<file path="src/rtl/div_unit.sv">
// Iterative radix-2 restoring divider (DIV/DIVU) feeding HI/LO; result = {remainder, quotient}.
// Optional macro DIV_ZERO_FAST_EN: zero divisor completes in one cycle through BY_ZERO.
module div_unit (
  input  logic        clk,
  input  logic        rst,
  input  logic        signed_div_i,
  input  logic [31:0] opdata1_i,
  input  logic [31:0] opdata2_i,
  input  logic        start_i,
  input  logic        annul_i,
  output logic [63:0] result_o,
  output logic        ready_o,
  output logic        busy_o
);

  localparam int DATA_W = 32;

  typedef enum logic [1:0] {FREE, BY_ZERO, ON, END} state_t;

  state_t              state, state_nxt;
  logic [4:0]          cnt;
  logic [DATA_W-1:0]   dvd_orig;
  logic [DATA_W-1:0]   dvs_mag;
  logic [DATA_W-1:0]   rem;
  logic [DATA_W-1:0]   quo;
  logic                neg_q;
  logic                neg_r;
`ifndef DIV_ZERO_FAST_EN
  logic                zero_dvs;
`endif
  logic [2*DATA_W-1:0] result_q;

  logic                accept;
  logic                last;
  logic [DATA_W:0]     partial;
  logic [DATA_W:0]     diff;
  logic                ge;
  logic [DATA_W-1:0]   rem_nxt;
  logic [DATA_W-1:0]   quo_nxt;
  logic [2*DATA_W-1:0] result_fin;

  function automatic logic [DATA_W-1:0] mag(input logic sgn, input logic signed [DATA_W-1:0] x);
    return (sgn && x[DATA_W-1]) ? DATA_W'(~x + 1'b1) : x;
  endfunction

  function automatic logic [DATA_W-1:0] apply_sign(input logic neg, input logic [DATA_W-1:0] x);
    return neg ? DATA_W'(~x + 1'b1) : x;
  endfunction

  assign accept = start_i && !annul_i;
  assign last   = (cnt == 5'd31);

  // One restoring step: shift the next dividend bit into the remainder, trial-subtract
  always_comb begin
    partial = {rem, quo[DATA_W-1]};
    diff    = partial - {1'b0, dvs_mag};
    ge      = ~diff[DATA_W];
    rem_nxt = ge ? diff[DATA_W-1:0] : partial[DATA_W-1:0];
    quo_nxt = {quo[DATA_W-2:0], ge};
  end

  always_comb begin
    result_fin = {apply_sign(neg_r, rem_nxt), apply_sign(neg_q, quo_nxt)};
`ifndef DIV_ZERO_FAST_EN
    if (zero_dvs)
      result_fin = {dvd_orig, {DATA_W{1'b1}}};
`endif
  end

  always_ff @(posedge clk) begin
    if (rst) begin
      state <= FREE;
      cnt   <= '0;
    end else begin
      state <= state_nxt;
      if (state == FREE && accept)
        cnt <= '0;
      else if (state == ON)
        cnt <= cnt + 5'd1;
    end
  end

  always_comb begin
    state_nxt = state;
    case (state)
      FREE: begin
        if (accept) begin
`ifdef DIV_ZERO_FAST_EN
          state_nxt = (opdata2_i == '0) ? BY_ZERO : ON;
`else
          state_nxt = ON;
`endif
        end
      end
      BY_ZERO: state_nxt = annul_i ? FREE : END;
      ON: begin
        if (annul_i)
          state_nxt = FREE;
        else if (last)
          state_nxt = END;
      end
      END:     state_nxt = start_i ? END : FREE;
      default: state_nxt = FREE;
    endcase
  end

  always_comb begin
    ready_o  = (state == END);
    busy_o   = (state != FREE);
    result_o = ready_o ? result_q : '0;
  end

  // Operand capture and iteration datapath; held data needs no reset since outputs are gated
  always_ff @(posedge clk) begin
    case (state)
      FREE: begin
        if (accept) begin
          dvd_orig <= opdata1_i;
          dvs_mag  <= mag(signed_div_i, opdata2_i);
          quo      <= mag(signed_div_i, opdata1_i);
          rem      <= '0;
          neg_q    <= signed_div_i & (opdata1_i[DATA_W-1] ^ opdata2_i[DATA_W-1]);
          neg_r    <= signed_div_i & opdata1_i[DATA_W-1];
`ifndef DIV_ZERO_FAST_EN
          zero_dvs <= (opdata2_i == '0);
`endif
        end
      end
      ON: begin
        rem <= rem_nxt;
        quo <= quo_nxt;
        if (last)
          result_q <= result_fin;
      end
      BY_ZERO: result_q <= {dvd_orig, {DATA_W{1'b1}}};
      default: ;
    endcase
  end

endmodule

</file>
<file path="config.mk">
export PLATFORM = asap7
export DESIGN_NAME = div_unit
export DESIGN_NICKNAME = d
export VERILOG_FILES = /design/src/rtl/div_unit.sv
export SDC_FILE = /design/constraint.sdc
export NUM_CORES = 1
export LEC_CHECK = 0
export BUFFER_PORTS_ARGS = -buffer_cell BUFx2_ASAP7_75t_R
export CAP_MARGIN = 0
export CORE_MARGIN = 1
export CORE_UTILIZATION = 23
export CORNER = TC
export DETAILED_ROUTE_END_ITERATION = 8
export PLACE_DENSITY = 0.42
export SLEW_MARGIN = 40
export SYNTH_ARGS = -nofsm -noshare
export SYNTH_HDL_FRONTEND = slang
export SYNTH_SLANG_ARGS = --single-unit
export TNS_END_PERCENT = 1
</file>
<file path="constraint.sdc">
# times in ps, capacitances in fF
create_clock -name clk -period 1080 [get_ports clk]
set_input_delay 54 -clock clk [delete_from_list [all_inputs] [get_ports clk]]
set_output_delay 54 -clock clk [all_outputs]
set_load 2 [all_outputs]
</file>
; ---- After elaboration in Yosys (flattened, before gate mapping)
; Index checks and enable logic that the tools add are counted.
[classes]
add_sub_neg = 6
bitwise = 8
n_mux = 19
eq_ne = 7
reduce_logical = 15
[ops]
columns = op, n
row1 = $mux W32, 7
row2 = $mux W64, 3
row3 = $add A32 B1 Y32 const B, 4
row4 = $not A32 Y32, 4
row5 = $pmux W32 S2, 2
row6 = $pmux W64 S2, 1
row7 = $sub A33 B32 Y33, 1
row8 = $logic_not A32 Y1, 1
row9 = $mux W2, 5
row10 = $pmux W2 S4, 1
row11 = $reduce_and A2 Y1, 4
row12 = $reduce_bool A2 Y1, 3
row13 = $add A5 B1 Y5 const B, 1
row14 = $eq A5 B5 Y1 const B, 1
row15 = $eq A2 B2 Y1 const B, 2
row16 = $logic_and A1 B1 Y1, 4
row17 = $ne A2 B2 Y1 const B, 2
row18 = $ne A3 B3 Y1 const B, 1
row19 = $and A1 B1 Y1, 2
row20 = $eq A2 B1 Y1 const B, 1
row21 = $logic_not A2 Y1, 1
row22 = $reduce_or A2 Y1, 1
row23 = $logic_not A1 Y1, 1
row24 = $not A1 Y1, 1
row25 = $xor A1 B1 Y1, 1
[totals]
register_bits = 202
inputBits = 69
wordCells = 65

; ---- Logic depth before layout (Yosys ltp)
[logic_depth]
word_depth = 8
mapped_depth = 18

; ---- Worst setup path before layout
; OpenSTA, ideal clock, no wires.
[synth_path]
path_type = register to register
startpoint = reg dvs_mag[0]
endpoint = reg result_q[48]
arrival_ps = 603.7
path_buffers = 1
setup_ps = 21.4
period_less_slack_ps = 625.1
slack_ps = 454.9
t_required_ps = 1058.6
stages_incl_launch_ff = 18
cell_sequence = DFFHQNx1 > INVx1 > AND2x2 > FAx1 > MAJx2 > OA211x2 > AO221x1 > AO222x2 > AO21x1 > AO31x2 > BUFx2 > OR4x1 > AOI221x1 > AND4x1 > AND4x1 > OR2x2 > XNOR2x2 > AOI221x1
[synth_via]
elab_chain_cells = 8
[synth_rtl]
columns = item, line_no
row1 = from (decl), 23  ; logic [DATA_W-1:0] dvs_mag;
row2 = from (signal assigned), 119  ; dvs_mag <= mag(signed_div_i, opdata2_i);
row3 = $sub A33 B32 Y33 (*), 56  ; diff = partial - {1'b0, dvs_mag};
row4 = $mux W32 (*), 58  ; rem_nxt = ge ? diff[DATA_W-1:0] : partial[DATA_W-1:0];
row5 = $not A32 Y32, 47  ; return neg ? DATA_W'(~x + 1'b1) : x;
row6 = $add A32 B1 Y32, 47
row7 = $mux W32 (*), 47
row8 = $mux W64 (*), 65  ; if (zero_dvs)
row9 = $mux W64 (*), 132  ; if (last)
row10 = $pmux W64 S2 (*), 115  ; case (state)
row11 = to (signal assigned), 133  ; result_q <= result_fin;
row12 = to (signal assigned), 135  ; BY_ZERO: result_q <= {dvd_orig, {DATA_W{1'b1}}};
row13 = to (decl), 31  ; logic [2*DATA_W-1:0] result_q;
; Every way passes the cells marked *; elsewhere a longest branch is shown, timed or not. The select of a mux whose other input is x is not followed.
; A chain may end at the register's enable or synchronous reset.

; ---- Worst setup path after layout
[layout_path]
startpoint = reg dvs_mag[0]
endpoint = reg result_q[26]
[layout_via]
elab_chain_cells = 8
[layout_rtl]
columns = item, line_no
row1 = $sub A33 B32 Y33, 56
row2 = $not A1 Y1, 57  ; ge = ~diff[DATA_W];
row3 = $not A32 Y32, 47
row4 = $add A32 B1 Y32, 47
row5 = $mux W32, 47
row6 = $mux W64, 65
row7 = $mux W64, 132
row8 = $pmux W64 S2, 115
; Every way passes these cells. The select of a mux whose other input is x is not followed.

==> run_results.csv <==
group,metric,value,unit
outcome,status,"complete, no violations",
synth,synth_top_flop_cell,"DFFHQNx1",
cts,hold_buffers,37,
finish,final_util,25.9,%
timing,finalClockSkew,10.0,ps
synth,synth_top_area_share,28.6,%
timing,layout_worst_path_cycle_share,67.2,%
worst_hold_path,hold_path.class,"primary input to flip-flop",
cts,cts.sinks,202,
placement,gp_congestion,0.547,
synth,yosysWarnings,1,
synth,synth_cells,1592,
finish,final_cells,1995,
synth,synth.area.top_cells,"DFFHQNx1, XNOR2x2, AO21x1, OA21x2, AND2x2",
power,p_comb_share,24.7,%
cts,cts_tree,"done",
global_routing,grt_max_degree,91,
timing,tightest_slew,192,ps
cts,cts_inserted_buffers,16,
placement,place_ws,363,ps
drt,via_count,14904,
power,switchingPower,0.198,mW
floorplan,die_area,1020,um^2
cts,cts_root_buffer,"BUFx8",
finish,syn_to_final_growth,11.8,%
setup_path,worstPathCellList,"INVx1 > AND2x2 > FAx1 > MAJx2 > OA211x2 > AO221x1 > AO222x2 > AO21x1 > AOI21x1 > OA211x2 > AND5x1 > AND5x1 > AO21x1 > OA21x2 > XNOR2x2 > AOI22x1",
placement,post-dp-hpwl,4320,um
run,drv_cap,0,
global_routing,grt_pass1_vias,13444,
timing,whs,6.98,ps
setup_path,worst-path-buf-inv,1,
finish,nets,1779,
floorplan,core-area,887,um^2
cts,cts_setup_buffers,0,
synth,synthesis.area,206,um^2
timing,rsz0062_at_grt,"no",
placement,dp.cells,1925,
cts,cts_resized,0,
setup_path,crit_path_start_kind,"flip-flop",
synth,synth-async-reset-ratio,0,%
drt,dr.pass1.iters,4,
power,power.leakage,219,nW
drt,dr.first_iter.drc_count,423,
power,p_clk_share,33.1,%
setup_path,critical_path_class,"flip-flop to flip-flop",
setup_path,worstPathMaxFanout,20,
setup_path,critPathCaptureType,"flip-flop",
setup_path,slowest_stage,"AOI21x1",
timing,fin_ws,354,ps
drt,via_per_inst,7.47,
timing,fmax,1380,MHz
cts,insertion_delay,90,ps
setup_path,cpPeakStageDelay,77,ps
timing,min_period,726,ps
setup_path,required,1149,ps
power,swShare,29.2,%
drt,ant_nets,0,
floorplan,io_pins,135,
placement,port_buffers,134,
floorplan,die_w,31.9,um
finish,n_fill_cell,4032,
synth,ys_seq_area_share,28.6,%
setup_path,critPathTopFamily,"compound AO/OA/AOI/OAI gates",
power,pwr_density_cell,2950,nW/um^2
cts,clkTransAtPathRegs,15,ps
power,internal_power,0.480,mW
finish,drive_gt1_share,42.9,%
synth,yosysTopAreaCell,"DFFHQNx1",
setup_path,crit_arrival,795,ps
global_routing,grt_overflow,0,
power,ir_drop,1.16,mV
finish,antenna_cells,0,
drt,avgRoutedWirePerCell,2.78,um
drt,routed_wl,5540,um
floorplan,rows,110,
setup_path,path_depth,16,
timing,setup_viol_count_final,0,
setup_path,reg2reg_depth,16,
synth,avgSynthCellArea,0.129,um^2
global_routing,grt_pass1_wl,8100,um
power,seqPwrFrac,42.2,%
synth,syn_nets,1662,
timing,tns,0,ps
synth,synthDistinctLibCells,37,
worst_hold_path,holdPathStages,4,
cts,clockBufferDepth,3,
floorplan,start_util,23.2,%
timing,hold_viol_final,0,
cts,h-tree-depth,1,
timing,slew-limit-headroom,39.9,%
drt,drc,0,
synth,yosys_register_bits,202,
floorplan,die_h,31.9,um
global_routing,grtUsageTotal,6.39,%
timing,slew_viol_final,0,
## synth_stat cells (34+ instances only)
library cell,instances
BUFx2,93
OR3x1,66
INVx1,88
NOR2x1,108
AND3x1,78
DFFHQNx1,202
XNOR2x2,149
OR2x2,34
NAND2x1,73
OA211x2,37
OA21x2,106
AO21x1,140
AND2x2,109
## metrics by stage
step,area (um^2),power [mW]
2_1_floorplan,206,0.434
3_3_place_gp,218,0.458
3_5_place_dp,219,0.458
4_1_cts,229,0.683
5_1_grt,230,0.701
6_report,230,0.678
## power groups by stage
stage	clock network (mW)	logic, mW	registers [mW]
finish	0.224	0.168	0.287
detailed placement	0	0.164	0.294
global route	0.236	0.176	0.289
global placement	0	0.164	0.294
floorplan	0	0.150	0.283
CTS	0.229	0.167	0.287
## logic make-up (layout without fill, tap and decap cells)
kind of cell,count (synthesis),count (layout),share of synthesized area [%]
and+or+nand+nor,535,535,23.8
AOI/OAI and AO/OA,485,485,27.9
DFF,202,202,28.6
buffers and inverters,181,308,5.16
xor gates and xnor gates,173,173,13.5
adders and majority gates,16,16,1.06
## worst paths after layout
path,start,slack (ps),to
hold reg to reg,result_q[41]$_DFFE_PP_,54,result_q[41]$_DFFE_PP_
setup reg to reg,dvs_mag[0]$_DFFE_PP_,354,result_q[26]$_SDFFCE_PP1P_
setup / recovery,dvs_mag[0]$_DFFE_PP_,354,result_q[26]$_SDFFCE_PP1P_
hold / removal,opdata2_i[4],7,dvs_mag[4]$_DFFE_PP_
## placed cells by master (no fill, tap or decap), types with 21 or more instances in the layout
| master | count |
|---|---|
| OA211x2 | 37 |
| NOR2x1 | 108 |
| OR3x1 | 66 |
| AND3x1 | 78 |
| XOR2x2 | 24 |
| INVx1 | 88 |
| XNOR2x2 | 149 |
| OAI21x1 | 32 |
| AO21x1 | 139 |
| BUFx2 | 172 |
| AND2x2 | 109 |
| DFFHQNx1 | 201 |
| OAI22x1 | 31 |
| NAND2x1 | 73 |
| OA222x2 | 21 |
| AOI21x1 | 28 |
| OA21x2 | 106 |
| OR2x2 | 34 |
| AOI22x1 | 32 |
| AND4x1 | 27 |
## layout make-up
cell class	count	area, um^2	share of cell area [%]
sequential	202	58.9	25.6
timing repair buffer	192	15.8	6.86
tap	276	8.05	3.50
clock buffer	23	6.37	2.77
multi-input combinational	1209	136	59.2
inverter	88	3.85	1.67
clock inverter	5	0.860	0.374
## worst register-to-register path, stage by stage, from the launching register on
cell and delay, ps:
DFFHQNx1 60, INVx1 21, AND2x2 25, FAx1 25, MAJx2 39, OA211x2 33, AO221x1 37, AO222x2 53
AO21x1 35, AOI21x1 77, OA211x2 66, AND5x1 62, AND5x1 53, AO21x1 40, OA21x2 30, XNOR2x2 36
AOI22x1 14
## registers in the layout (all words and copies together) (netlist names)
register and count:
result_q 64, dvd_orig 32, dvs_mag 32, quo 32, rem 32, cnt 5, state 2, neg_q 1
neg_r 1, zero_dvs 1
## per-layer routing
metal / wire (um) / vias up / share of wire, % / global-route usage, %
M7: 0 / - / 0 / 0
M6: 0 / 0 / 0 / 0
M5: 128 / 0 / 2.3 / 1.08
M4: 313 / 97 / 5.7 / 1.29
M3: 2590 / 539 / 47 / 12.6
M2: 2510 / 8406 / 45 / 16.1
M1: - / 5862 / - / -
No activity file was read; power rests on OpenSTA's default activity.
